==> config.mk <==
export PLATFORM = ihp-sg13g2
export DESIGN_NAME = axil_write_responder_flat
export DESIGN_NICKNAME = d
export VERILOG_FILES = /design/src/rtl/axil_write_responder_if.sv /design/src/rtl/axil_write_responder.sv /design/src/flat_wrapper.sv
export SDC_FILE = /design/constraint.sdc
export NUM_CORES = 1
export LEC_CHECK = 0
export BUFFER_PORTS_ARGS = -buffer_cell sg13g2_buf_2
export CORE_MARGIN = 20
export CORE_UTILIZATION = 30
export CTS_BUF_LIST = sg13g2_buf_8
export DETAILED_ROUTE_END_ITERATION = 16
export SLEW_MARGIN = 25
export SYNTH_ARGS = -nofsm -noshare
export SYNTH_HDL_FRONTEND = slang
export SYNTH_SLANG_ARGS = --single-unit
==> constraint.sdc <==
create_clock -name aclk -period 0.9 [get_ports aclk]
set_input_delay 0 -clock aclk [delete_from_list [all_inputs] [get_ports aclk]]
set_output_delay 0 -clock aclk [all_outputs]
set_load 0.05 [all_outputs]
==> src/rtl/axil_write_responder_if.sv <==
// AXI4-Lite write-channel bundle (AW, W, B) between a master and the responder.
interface axil_write_responder_if #(
  parameter int unsigned ADDR_WIDTH = 32,
  parameter int unsigned DATA_WIDTH = 32
);
  localparam int unsigned STRB_WIDTH = DATA_WIDTH / 8;

  logic [ADDR_WIDTH-1:0] s_awaddr;
  logic                  s_awvalid;
  logic                  s_awready;
  logic [DATA_WIDTH-1:0] s_wdata;
  logic [STRB_WIDTH-1:0] s_wstrb;
  logic                  s_wvalid;
  logic                  s_wready;
  logic [1:0]            s_bresp;
  logic                  s_bvalid;
  logic                  s_bready;

  modport master (
    output s_awaddr, s_awvalid, s_wdata, s_wstrb, s_wvalid, s_bready,
    input  s_awready, s_wready, s_bresp, s_bvalid
  );

  modport slave (
    input  s_awaddr, s_awvalid, s_wdata, s_wstrb, s_wvalid, s_bready,
    output s_awready, s_wready, s_bresp, s_bvalid
  );
endinterface

==> src/rtl/axil_write_responder.sv <==
// AXI4-Lite write endpoint: collects AW and W in any order, issues one register
// write strobe, then returns OKAY/SLVERR on B. One transaction in flight.
module axil_write_responder #(
  parameter int unsigned ADDR_WIDTH = 32,
  parameter int unsigned DATA_WIDTH = 32,
  parameter int unsigned NUM_REGS   = 8,
  parameter int unsigned IDX_WIDTH  = $clog2(NUM_REGS)
) (
  input  logic                    aclk,
  input  logic                    aresetn,
  axil_write_responder_if.slave   s,
  output logic                    reg_wr_en,
  output logic [IDX_WIDTH-1:0]    reg_wr_idx,
  output logic [DATA_WIDTH-1:0]   reg_wr_data,
  output logic [DATA_WIDTH/8-1:0] reg_wr_strb,
  input  logic                    reg_wr_err
);
  localparam int unsigned STRB_WIDTH = DATA_WIDTH / 8;
  localparam logic [ADDR_WIDTH-1:0] ADDR_LIMIT = ADDR_WIDTH'(NUM_REGS * 4);
  localparam logic [1:0] RESP_OKAY   = 2'b00;
  localparam logic [1:0] RESP_SLVERR = 2'b10;

  typedef enum logic [1:0] {COLLECT, WRITE, RESP} state_t;

  state_t                state;
  logic                  aw_held;
  logic                  w_held;
  logic [ADDR_WIDTH-1:0] aw_addr_q;
  logic [DATA_WIDTH-1:0] w_data_q;
  logic [STRB_WIDTH-1:0] w_strb_q;

  logic                  aw_hs;
  logic                  w_hs;
  logic                  aw_held_n;
  logic                  w_held_n;
  logic [ADDR_WIDTH-1:0] addr_n;
  logic [DATA_WIDTH-1:0] data_n;
  logic [STRB_WIDTH-1:0] strb_n;
  logic                  in_range_n;

  // Handshake detection and the address/data seen once this edge's handshakes land.
  always_comb begin
    aw_hs      = 1'b0;
    w_hs       = 1'b0;
    aw_held_n  = aw_held;
    w_held_n   = w_held;
    addr_n     = aw_addr_q;
    data_n     = w_data_q;
    strb_n     = w_strb_q;
    in_range_n = 1'b0;
    if (state == COLLECT) begin
      aw_hs = s.s_awvalid && s.s_awready;
      w_hs  = s.s_wvalid && s.s_wready;
    end
    aw_held_n = aw_held || aw_hs;
    w_held_n  = w_held || w_hs;
    if (!aw_held) addr_n = s.s_awaddr;
    if (!w_held) begin
      data_n = s.s_wdata;
      strb_n = s.s_wstrb;
    end
    in_range_n = (addr_n < ADDR_LIMIT);
  end

  // Collect/write/respond sequencer with all bus and backend outputs registered.
  always_ff @(posedge aclk or negedge aresetn) begin
    if (!aresetn) begin
      state       <= COLLECT;
      aw_held     <= 1'b0;
      w_held      <= 1'b0;
      aw_addr_q   <= '0;
      w_data_q    <= '0;
      w_strb_q    <= '0;
      s.s_awready <= 1'b0;
      s.s_wready  <= 1'b0;
      s.s_bvalid  <= 1'b0;
      s.s_bresp   <= RESP_OKAY;
      reg_wr_en   <= 1'b0;
      reg_wr_idx  <= '0;
      reg_wr_data <= '0;
      reg_wr_strb <= '0;
    end else begin
      case (state)
        COLLECT: begin
          if (aw_hs) begin
            aw_held   <= 1'b1;
            aw_addr_q <= s.s_awaddr;
          end
          if (w_hs) begin
            w_held   <= 1'b1;
            w_data_q <= s.s_wdata;
            w_strb_q <= s.s_wstrb;
          end
          s.s_awready <= !aw_held_n;
          s.s_wready  <= !w_held_n;
          if (aw_held_n && w_held_n) begin
            state       <= WRITE;
            reg_wr_en   <= in_range_n;
            reg_wr_idx  <= addr_n[IDX_WIDTH+1:2];
            reg_wr_data <= data_n;
            reg_wr_strb <= strb_n;
          end
        end
        WRITE: begin
          // reg_wr_en doubles as the in-range flag for this cycle.
          reg_wr_en  <= 1'b0;
          s.s_bvalid <= 1'b1;
          s.s_bresp  <= (reg_wr_en && !reg_wr_err) ? RESP_OKAY : RESP_SLVERR;
          state      <= RESP;
        end
        RESP: begin
          if (s.s_bready) begin
            s.s_bvalid <= 1'b0;
            aw_held    <= 1'b0;
            w_held     <= 1'b0;
            state      <= COLLECT;
          end
        end
        default: state <= COLLECT;
      endcase
    end
  end
endmodule

==> src/flat_wrapper.sv <==
// flat-port wrapper written by rule: the top's interface ports become plain ports
module axil_write_responder_flat 
#(
  parameter int unsigned ADDR_WIDTH = 32,
  parameter int unsigned DATA_WIDTH = 32,
  parameter int unsigned NUM_REGS   = 8,
  parameter int unsigned IDX_WIDTH  = $clog2(NUM_REGS)
)
  (aclk, aresetn, reg_wr_en, reg_wr_idx, reg_wr_data, reg_wr_strb, reg_wr_err, s_s_awaddr, s_s_awvalid, s_s_wdata, s_s_wstrb, s_s_wvalid, s_s_bready, s_s_awready, s_s_wready, s_s_bresp, s_s_bvalid);
  axil_write_responder_if #(.ADDR_WIDTH(ADDR_WIDTH), .DATA_WIDTH(DATA_WIDTH)) s_i ();
  input  logic aclk;
  input  logic aresetn;
  output logic reg_wr_en;
  output logic [IDX_WIDTH-1:0] reg_wr_idx;
  output logic [DATA_WIDTH-1:0] reg_wr_data;
  output logic [DATA_WIDTH/8-1:0] reg_wr_strb;
  input  logic reg_wr_err;
  input wire logic [$bits(s_i.s_awaddr)-1:0] s_s_awaddr;
  input wire logic [$bits(s_i.s_awvalid)-1:0] s_s_awvalid;
  input wire logic [$bits(s_i.s_wdata)-1:0] s_s_wdata;
  input wire logic [$bits(s_i.s_wstrb)-1:0] s_s_wstrb;
  input wire logic [$bits(s_i.s_wvalid)-1:0] s_s_wvalid;
  input wire logic [$bits(s_i.s_bready)-1:0] s_s_bready;
  output wire logic [$bits(s_i.s_awready)-1:0] s_s_awready;
  output wire logic [$bits(s_i.s_wready)-1:0] s_s_wready;
  output wire logic [$bits(s_i.s_bresp)-1:0] s_s_bresp;
  output wire logic [$bits(s_i.s_bvalid)-1:0] s_s_bvalid;
  assign s_i.s_awaddr = s_s_awaddr;
  assign s_i.s_awvalid = s_s_awvalid;
  assign s_i.s_wdata = s_s_wdata;
  assign s_i.s_wstrb = s_s_wstrb;
  assign s_i.s_wvalid = s_s_wvalid;
  assign s_i.s_bready = s_s_bready;
  assign s_s_awready = s_i.s_awready;
  assign s_s_wready = s_i.s_wready;
  assign s_s_bresp = s_i.s_bresp;
  assign s_s_bvalid = s_i.s_bvalid;
  axil_write_responder #(.ADDR_WIDTH(ADDR_WIDTH), .DATA_WIDTH(DATA_WIDTH), .NUM_REGS(NUM_REGS), .IDX_WIDTH(IDX_WIDTH)) u_core (.aclk(aclk), .aresetn(aresetn), .s(s_i), .reg_wr_en(reg_wr_en), .reg_wr_idx(reg_wr_idx), .reg_wr_data(reg_wr_data), .reg_wr_strb(reg_wr_strb), .reg_wr_err(reg_wr_err));
endmodule
==> results.py, run 1 <==
metrics = {
    "cells_and_area": {
        "antenna_cells": 0,
        "drive_above_1_share": 0.376,
        "nFillCells": 1664,
        "area_growth_pct": 52.7,
        "nNetsFinal": 790,
        "final_area_um2": 14000,
        "final_util": 0.471,
    },
    "yosys": {
        "syn_area_um2": 9180,
        "synthCells": 416,
        "yosysTopAreaCell": "dfrbpq_1",
        "synth.distinct_cells": 27,
        "synthTopCellsByArea": "dfrbpq_1, mux2_1, a21oi_1, and2_1, nor2_1",
        "syn_avg_cell_area_um2": 22.1,
        "synth_top_flop_cell": "dfrbpq_1",
        "synth-xor-area-share": 0,
        "synth_top_area_frac": 0.608,
        "muxShareOfSynthArea": 0.132,
        "synth-compound-area-share": 0.0998,
        "synth_most_common_cell": "dfrbpq_1",
        "synth_nets": 490,
        "ys_ff_latch": 114,
        "synth-simple-area-share": 0.105,
        "seq_area_frac_synth": 0.608,
        "yosys_warnings": 1,
        "synth_comb_area_leader": "multiplexers",
        "synth_commonest_cells": "dfrbpq_1, a21oi_1, mux2_1, and2_1, nor2_1",
    },
    "placement": {
        "hpwl_um": 14800,
        "placed_cell_area_um2": 10800,
        "place_congestion": 0.514,
        "port_buffers": 115,
    },
    "floorplan": {
        "io_pins": 119,
        "die_w_um": 215,
        "dieArea_um2": 46200,
        "tap_cells": 0,
        "design.core.area_um2": 29700,
        "die_y_um": 215,
        "initial_core_util": 0.309,
        "row_count": 45,
    },
    "timing": {
        "finalHoldViolCount": 0,
        "skew_ns": 0.00584,
        "rsz0062_at_grt": "yes",
        "fin_crit_ns": 1.03,
        "finalMaxSlewViolations": 0,
        "setup-violations-final": 101,
        "max-slew-margin-rel": 0.903,
        "tightestPinTransition_ns": 0.243,
        "fmax_ghz": 0.970,
        "whs_ns": 0.0605,
        "layout_setup_ws_ns": -0.131,
        "drv_fanout": 1,
        "fin_crit_sh": 1.15,
    },
    "global_route": {
        "globalRouteOverflowTotal": 0,
        "grt_first_pass_wirelength_um": 31700,
        "grt_antenna_before_repair": 0,
        "grt_use_total": 0.0612,
        "grt_pass1_vias": 4551,
        "grt_max_degree": 17,
    },
    "hold_path": {
        "holdCritPathClass": "in2async",
    },
    "route": {
        "wl_per_cell_um": 28.7,
        "ant_nets": 0,
        "vias": 4155,
        "metal2_length_um": 11100,
        "routed_wirelength_um": 20900,
        "dr.pass1.iters": 4,
        "drt-vias-per-instance": 5.71,
        "wl_metal3_um": 9330,
        "metal4_length_um": 477,
        "first_iter_violations": 175,
        "drc": 0,
    },
    "critical_path": {
        "path_class": "reg2reg",
        "critical_path.slowest_cell": "dfrbpq_1",
        "r2r_cells": 8,
        "crit_cells": 8,
        "crit_path_end": "u_core.reg_wr_data[22]",
        "crit_arrival_ns": 1.20,
        "cp-end-kind": "flip-flop",
        "r2r-start": "u_core.state[0]",
        "r2r_slack_ns": -0.13,
        "max_stage_delay_ns": 0.18,
        "cp_top_family": "simple AND/OR/NAND/NOR gates",
        "startpoint_type": "flip-flop",
        "crit_chain": "nor2_2 > a21oi_2 > nor3_2 > buf_8 > buf_16 > buf_16 > nor2_2 > a21oi_2",
        "cp_max_fo": 8,
        "rr_endpoint": "u_core.reg_wr_data[22]",
        "crit_buf_inv": 3,
        "crit_start": "u_core.state[0]",
        "worstPathRequired_ns": 1.07,
    },
    "clock_network": {
        "insertion_delay_ns": 0.30,
        "clk_pin_slew_ns": 0.02,
        "cts_sinks": 114,
        "cts_root_buffer": "buf_8",
        "clockBufferDepth": 3,
        "tritoncts": "done",
        "htreeDepth": 5,
        "numCtsBuffers": 49,
    },
    "status": {
        "outcome": "finished, violations left",
        "violations": "max-fanout violations, negative setup slack",
    },
    "pwr": {
        "powerDensity_nw_per_um2": 1910,
        "ir_drop_v": 0.0240,
        "leakagePower_nw": 1130,
    },
    "flow_run": {
        "drv_cap": 0,
    },
}
through the flow:
step | worst slack, ns | power (mW) | std cells | setup TNS [ns]
after floorplan | -0.110 | 16.7 | 416 | -5.93
after global placement | -0.203 | 18.8 | 583 | -5.53
after detailed placement | -0.191 | 19.0 | 583 | -8.70
after CTS | -0.118 | 26.4 | 722 | -7.13
after global routing | -0.187 | 28.0 | 728 | -12.43
final | -0.131 | 26.8 | 728 | -7.23
final cells by class:
class	count	area (um^2)	area share
Timing Repair Buffer	274	3850	0.275
Sequential cell	114	5590	0.399
Clock inverter	14	76.2	0.00544
Multi-Input combinational cell	269	3290	0.235
Tie cell	1	7.26	0.000518
Inverter	7	41.7	0.00298
Clock buffer	49	1160	0.0825
worst register-to-register path: stages (launching register included):
cell	delay, ns
dfrbpq_1	0.18
nor2_2	0.10
a21oi_2	0.09
nor3_2	0.15
buf_8	0.13
buf_16	0.08
buf_16	0.08
nor2_2	0.04
a21oi_2	0.07
layer usage:
metal   track usage  share of wire
Metal2        0.151           0.53
Metal4      0.00261          0.023
Metal3       0.0973           0.45
Metal5            0        0.00019
timing repair:
action,CTS,global route
setup buffers,9,8
cloned,0,0
endpoints found under the hold margin,110,0
gates resized for setup,68,23
pin swaps,4,6
setup endpoints to repair,102,107
hold buffers,68,0
worst min path at each step:
stage          cells after the start  slack (ns)             endpoint   startpoint
4_1_cts                            4        0.03   u_core.s.s_awready  s_s_awvalid
3_5_place_dp                       2        0.17        u_core.w_held   s_s_bready
2_1_floorplan                      1        0.07        u_core.w_held   s_s_bready
6_report                           2        0.06  u_core.w_data_q[10]      aresetn
3_3_place_gp                       2        0.16        u_core.w_held   s_s_bready
5_1_grt                            2        0.07  u_core.w_data_q[15]      aresetn
cell families (layout without fill, tap and decap cells):
family                 count (synthesis)  after routing
DFF                                  114            114
and+or+nand+nor                      110            110
AOI/OAI and AO/OA                     92             92
muxes                                 67             67
buffers and inverters                 32            344
other                                  1              1
report_power, final:
| part | internal (mW) | switching [mW] |
|---|---|---|
| sequential | 10.4 | 0.922 |
| combinational | 4.92 | 4.65 |
| clock | 4.02 | 1.86 |
| total | 19.3 | 7.43 |
state kept, by name, summed over array words and instances, names as in the netlist:
register,count
u_core.reg_wr_data,32
u_core.w_data_q,32
u_core.aw_addr_q,30
u_core.reg_wr_strb,4
u_core.w_strb_q,4
u_core.reg_wr_idx,3
u_core.state,2
u_core.aw_held,1
u_core.reg_wr_en,1
u_core.s.s_awready,1
u_core.s.s_bresp,1
u_core.s.s_bvalid,1
u_core.s.s_wready,1
u_core.w_held,1
cell usage in the layout, fill, tap and decap left out, drive strengths merged:
master | netlist | layout
a21o | 4 | 4
a21oi | 84 | 84
a22oi | 1 | 1
and2 | 44 | 44
and4 | 1 | 1
buf | 25 | 255
dfrbpq | 114 | 114
dlygate4sd3 | 0 | 68
inv | 7 | 21
mux2 | 67 | 67
nand2 | 2 | 2
nand3 | 1 | 1
nand4 | 1 | 1
nor2 | 44 | 44
nor3 | 3 | 3
nor4 | 14 | 14
o21ai | 3 | 3
tielo | 1 | 1
Power figures use the tool's default switching activity.
==> inputs of run 2 (changes only) <==
CELL_PAD_IN_SITES_DETAIL_PLACEMENT = 0   (was default)
CELL_PAD_IN_SITES_GLOBAL_PLACEMENT = 2   (was default)
PLACE_DENSITY_LB_ADDON = 0.1   (was default)
==> run 2 against run 1 <==
  * The run still ends with max-fanout violations, negative setup slack unresolved
  * Fmax about the same
  * Combinational power up 7%
  * Worst setup slack better by 0.00092 ns
  * Sequential power barely moved
  * Wire length decreased by 0.59%
  * Non-clock buffer count is 14 higher
  * Final area up 2.9%
  * Sequential share of layout area fell by 1.1 points
  * Utilization up 1.3 points
  * Total power grew 2.0%
  * Largest cell class unchanged
==> results.py, run 2 (synthesis gave the netlist of run 1 again) <==
metrics = {
    "critical_path": {
        "crit_chain": "nor2_2 > a21oi_2 > nor3_2 > buf_8 > buf_16 > buf_16 > buf_16 > a21oi_2",
        "max_stage_delay_ns": 0.18,
        "r2r_cells": 8,
        "startpoint_type": "flip-flop",
        "rr_endpoint": "u_core.reg_wr_strb[0]",
        "crit_buf_inv": 4,
        "r2r_slack_ns": -0.13,
        "worstPathRequired_ns": 1.08,
        "critical_path.slowest_cell": "dfrbpq_1",
        "crit_top_cell": "buf_16",
        "crit_arrival_ns": 1.21,
        "r2r-start": "u_core.state[0]",
        "cp_max_fo": 8,
        "path_class": "reg2reg",
        "cp_top_family": "buffers and inverters",
        "cp-end-kind": "flip-flop",
    },
    "pwr": {
        "leakagePower_nw": 1110,
        "p_comb_frac": 0.372,
        "power_mw": 27.3,
        "seqPwrFrac": 0.414,
        "cellInternalPower_mw": 19.9,
        "power.clock.fraction": 0.215,
        "p_sw_mw": 7.43,
        "sw_frac_of_total": 0.272,
        "ir_drop_v": 0.0114,
        "powerDensity_nw_per_um2": 1890,
    },
    "route": {
        "routed_wirelength_um": 20700,
        "drt-vias-per-instance": 5.41,
        "dr.pass1.iters": 6,
        "drc": 0,
        "ant_nets": 0,
        "wl_per_cell_um": 28.0,
        "first_iter_violations": 141,
        "vias": 4014,
    },
    "floorplan": {
        "dieArea_um2": 46200,
        "tap_cells": 0,
        "row_count": 45,
        "design.core.area_um2": 29700,
        "die_y_um": 215,
        "die_w_um": 215,
        "initial_core_util": 0.309,
        "io_pins": 119,
    },
    "timing": {
        "layout_setup_ws_ns": -0.130,
        "fin_crit_sh": 1.14,
        "finalHoldViolCount": 0,
        "whs_ns": 0.0909,
        "fin_crit_ns": 1.03,
        "fmax_ghz": 0.971,
        "tightestPinTransition_ns": 0.238,
        "skew_ns": 0.00395,
        "drv_fanout": 1,
        "max-slew-margin-rel": 0.905,
        "setup-violations-final": 107,
        "rsz0062_at_grt": "yes",
        "finalMaxSlewViolations": 0,
    },
    "hold_path": {
        "min_to": "u_core.s.s_wready",
        "hold_path_startpoint": "s_s_wvalid",
        "holdCritPathClass": "in2reg",
        "min_path_cells": 5,
    },
    "global_route": {
        "grt_pass1_vias": 4654,
        "globalRouteOverflowTotal": 0,
        "grt_use_metal4": 0,
        "gr-usage-metal2": 0.144,
        "grt_busiest_layer": "Metal2",
        "grt_antenna_before_repair": 0,
        "grt_first_pass_wirelength_um": 31600,
        "grtUsagemetal3": 0.104,
        "grt_max_degree": 17,
        "grt_use_total": 0.0610,
    },
    "cells_and_area": {
        "final_util": 0.485,
        "nNetsFinal": 804,
        "drive_above_1_share": 0.412,
        "final_cell_mix": "buf_2, dfrbpq_1, buf_8",
        "fin_cells": 742,
        "reg_top3": "u_core.reg_wr_data (32), u_core.w_data_q (32), u_core.aw_addr_q (30)",
        "final_common_cell": "buf_2",
        "antenna_cells": 0,
        "area_growth_pct": 57.0,
    },
    "placement": {
        "hpwl_um": 15100,
        "place_congestion": 0.519,
        "pre_cts_slack_ns": -0.183,
        "port_buffers": 115,
        "dp_cells": 593,
    },
    "clock_network": {
        "numCtsBuffers": 49,
        "htreeDepth": 5,
        "clk_pin_slew_ns": 0.02,
        "insertion_delay_ns": 0.30,
        "cts_root_buffer": "buf_8",
        "clockBufferDepth": 3,
        "cts_sinks": 114,
        "tritoncts": "done",
    },
    "flow_run": {
        "drv_cap": 0,
    },
    "status": {
        "violations": "max-fanout violations, negative setup slack",
        "outcome": "finished, violations left",
    },
}
==> run 2: cell type report <==
class                           instances  area (um^2)
Clock buffer                           49         1160
Clock inverter                         14         76.2
Fill cell                            1681        15300
Inverter                                7         39.9
Multi-Input combinational cell        269         3340
Sequential cell                       114         5590
Tie cell                                1         7.26
Timing Repair Buffer                  288         4200
==> run 2: metrics by stage <==
| step | setup TNS, ns | instance area (um^2) |
|---|---|---|
| 6_report | -7.89 | 14400 |
| 5_1_grt | -13.97 | 14400 |
| 4_1_cts | -6.69 | 13900 |
| 3_5_place_dp | -9.49 | 11000 |
| 3_3_place_gp | -7.95 | 11000 |
| 2_1_floorplan | -5.93 | 9370 |
==> run 2: repair_timing <==
item,4_1_cts,5_1_grt
setup buffers,11,6
hold buffers,69,0
pin swaps,5,3
endpoints found under the setup margin,102,107
endpoints found under the hold margin,112,0
resized for setup,48,58
==> run 2: power groups by stage <==
stage | registers [mW] | logic [mW] | clock network (mW)
after global routing | 11.5 | 10.9 | 6.20
after global placement | 11.2 | 7.93 | 0
after detailed placement | 11.2 | 7.99 | 0
after floorplan | 12.5 | 4.16 | 0
after CTS | 11.3 | 9.26 | 5.94
final | 11.3 | 10.2 | 5.86
==> run 2: how the worst max path moves through the flow <==
stage,start,to,slack [ns],cells after the start
CTS,u_core.state[1],u_core.reg_wr_en,-0.1,7
finish,u_core.state[0],u_core.reg_wr_strb[0],-0.13,8
global route,u_core.state[0],u_core.reg_wr_data[29],-0.18,8
floorplan,u_core.s.s_wready,u_core.reg_wr_data[24],-0.11,7
detailed placement,u_core.state[1],u_core.reg_wr_en,-0.18,6
global placement,u_core.aw_addr_q[6],u_core.reg_wr_en,-0.19,5
==> run 2: per-layer routing <==
metal / vias to the layer above / wire (um)
Metal3: 28 / 9600
Metal1: 2191 / -
Metal4: 2 / 87
Metal5: - / 6
Metal2: 1793 / 11000
==> run 2: worst reg2reg max path: cells and delay by family, from the launching register on <==
kind                   cells  stage delay, ns
flip-flops                 1            0.18
AO/OA/AOI/OAI              2            0.13
AND/OR/NAND/NOR            2            0.23
buffers and inverters      4            0.36
==> inputs of run 3 (changes only) <==
ABC_AREA = 1   (was default)
==> run 3 against run 2 <==
  * The run still ends with max-fanout violations, negative setup slack unresolved
  * Worst hold slack got worse by 0.045 ns
  * Via count rose by 1.2%
  * Non-clock buffer count fell by 28
  * Critical endpoint is now u_core.reg_wr_data[27]
  * Highest routed layer is now Metal4
==> results.py, run 3 <==
metrics = {
    "floorplan": {
        "design.core.area_um2": 29600,
        "io_pins": 119,
        "dieArea_um2": 46100,
        "row_count": 45,
        "initial_core_util": 0.309,
        "tap_cells": 0,
        "die_y_um": 215,
        "die_w_um": 215,
    },
    "cells_and_area": {
        "reg_top3": "u_core.reg_wr_data (32), u_core.w_data_q (32), u_core.aw_addr_q (30)",
        "antenna_cells": 0,
        "final_util": 0.453,
        "final_common_cell": "buf_2",
        "final_cell_mix": "buf_2, dfrbpq_1, nand2_1",
        "nFillCells": 1761,
        "area_growth_pct": 46.6,
        "nNetsFinal": 849,
        "drive_above_1_share": 0.276,
    },
    "clock_network": {
        "numCtsBuffers": 49,
        "insertion_delay_ns": 0.30,
        "tritoncts": "done",
        "htreeDepth": 5,
        "cts_root_buffer": "buf_8",
        "clk_pin_slew_ns": 0.02,
        "clockBufferDepth": 3,
        "cts_sinks": 114,
    },
    "timing": {
        "tns_ns": -4.43,
        "fin_crit_ns": 0.988,
        "max-slew-margin-rel": 0.898,
        "drv_fanout": 1,
        "rsz0062_at_grt": "yes",
        "tightestPinTransition_ns": 0.256,
        "setup-violations-final": 93,
        "whs_ns": 0.0461,
        "fin_crit_sh": 1.10,
        "fmax_ghz": 1.01,
        "layout_setup_ws_ns": -0.0882,
        "skew_ns": 0.00308,
        "finalHoldViolCount": 0,
        "finalMaxSlewViolations": 0,
    },
    "yosys": {
        "synth_top_flop_cell": "dfrbpq_1",
        "synthTopCellsByArea": "dfrbpq_1, mux2_1, o21ai_1, nand2_1, inv_1",
        "yosysTopAreaCell": "dfrbpq_1",
        "syn_area_um2": 9150,
        "syn_avg_cell_area_um2": 18.7,
        "synth.distinct_cells": 18,
        "yosys_warnings": 1,
        "synthCells": 490,
        "ys_ff_latch": 114,
        "synth_commonest_cells": "dfrbpq_1, nand2_1, o21ai_1, mux2_1, inv_1",
        "synth_nets": 564,
        "synth_most_common_cell": "dfrbpq_1",
        "synth_top_area_frac": 0.610,
        "seq_area_frac_synth": 0.610,
    },
    "flow_run": {
        "drv_cap": 0,
    },
    "route": {
        "first_iter_violations": 108,
        "dr.pass1.iters": 4,
        "vias": 4063,
        "wl_per_cell_um": 24.8,
        "drt-vias-per-instance": 5.16,
        "routed_wirelength_um": 19500,
        "ant_nets": 0,
        "drc": 0,
    },
    "pwr": {
        "leakagePower_nw": 1120,
        "powerDensity_nw_per_um2": 1830,
        "ir_drop_v": 0.0163,
        "power_mw": 24.6,
    },
    "critical_path": {
        "worstPathRequired_ns": 1.08,
        "cp-end-kind": "flip-flop",
        "max_stage_delay_ns": 0.18,
        "critical_path.slowest_cell": "dfrbpq_2",
        "cp_max_fo": 8,
        "crit_start": "u_core.state[0]",
        "crit_arrival_ns": 1.17,
        "crit_top_cell": "nand2_2",
        "startpoint_type": "flip-flop",
        "path_class": "reg2reg",
        "r2r-start": "u_core.state[0]",
        "crit_chain": "nor2_2 > nand3_1 > nand2_2 > nand2_2 > buf_8 > buf_4 > mux2_1",
    },
    "global_route": {
        "grt_use_total": 0.0580,
        "grt_busiest_layer": "Metal2",
        "grt_first_pass_wirelength_um": 30100,
        "globalRouteOverflowTotal": 0,
        "grt_antenna_before_repair": 0,
        "grt_pass1_vias": 4613,
        "gr-usage-metal2": 0.137,
        "grtUsagemetal3": 0.0989,
        "grt_max_degree": 17,
        "grt_use_metal4": 0,
    },
    "placement": {
        "port_buffers": 115,
        "place_congestion": 0.519,
        "pre_cts_slack_ns": -0.0790,
        "hpwl_um": 14700,
    },
    "status": {
        "violations": "max-fanout violations, negative setup slack",
        "outcome": "finished, violations left",
    },
    "hold_path": {
        "holdCritPathClass": "in2reg",
        "hold_path_startpoint": "s_s_wvalid",
    },
}
==> run 3: cell count changes in the layout (fill, tap and decap cells not counted), sizes merged, moves of 4 or more <==
cell	change
a21o	-4
a21oi	-78
and2	-44
buf	-28
inv	+44
nand2	+97
nand3	+6
nor2	-9
nor4	-14
o21ai	+77
==> run 3: cell families (layout without fill, tap and decap cells) <==
logic type / after synthesis / in the layout / share of synthesized area
AOI/OAI and AO/OA: 87 / 87 / 0.0864
buffers and inverters: 77 / 374 / 0.0545
DFF: 114 / 114 / 0.610
muxes: 65 / 65 / 0.129
other: 1 / 1 / 0.000793
and+or+nand+nor: 146 / 146 / 0.119
==> run 3: worst max-delay path, delay by kind of cell, from the launching register on <==
family        cells  cell delay [ns]
buf+inv           2             0.21
simple gates      4             0.35
mux               1             0.13
flops             1             0.18
==> run 3: final cells by class <==
| class | instances | area (um^2) | share of cell area |
|---|---|---|---|
| timing repair buffer | 260 | 3250 | 0.242 |
| clock buffer | 49 | 1160 | 0.0861 |
| inverter | 51 | 278 | 0.0207 |
| multi-input combinational | 298 | 3070 | 0.229 |
| sequential | 114 | 5590 | 0.416 |
| tie | 1 | 7.26 | 0.000541 |
| clock inverter | 14 | 76.2 | 0.00568 |
==> run 3: metal layers <==
metal / vias to the layer above / wire length [um]
Metal1: 2274 / -
Metal2: 1783 / 10400
Metal3: 6 / 9080
Metal4: 0 / 31
Metal5: - / 0
==> run 3: final timing paths <==
path,end,slack [ns],cells after the start
min,u_core.s.s_wready,0.05,5
min reg2reg,u_core.w_data_q[14],0.28,2
max,u_core.reg_wr_data[27],-0.09,7
max in group asynchronous,u_core.w_data_q[18],0.18,4
max reg2reg,u_core.reg_wr_data[27],-0.09,7
min in group asynchronous,u_core.reg_wr_data[27],0.32,2
==> run 3: report_power, final <==
group	total [mW]	internal, mW	switching, mW
combinational	7.79	3.84	3.94
sequential	11.0	10.3	0.771
clock	5.81	4.02	1.79
==> run 3: repair_timing <==
| action | in CTS | in global routing |
|---|---|---|
| setup buffers | 1 | 1 |
| gates resized for setup | 11 | 2 |
| setup endpoints to repair | 86 | 103 |
| endpoints found under the hold margin | 88 | 0 |
| hold buffers | 69 | 0 |
| pin swaps | 2 | 2 |
==> run 3: stage by stage <==
stage	cell area, um^2	instances
finish	13400	787
global route	13400	787
CTS	13400	786
floorplan	9170	490
global placement	11000	653
detailed placement	11000	653
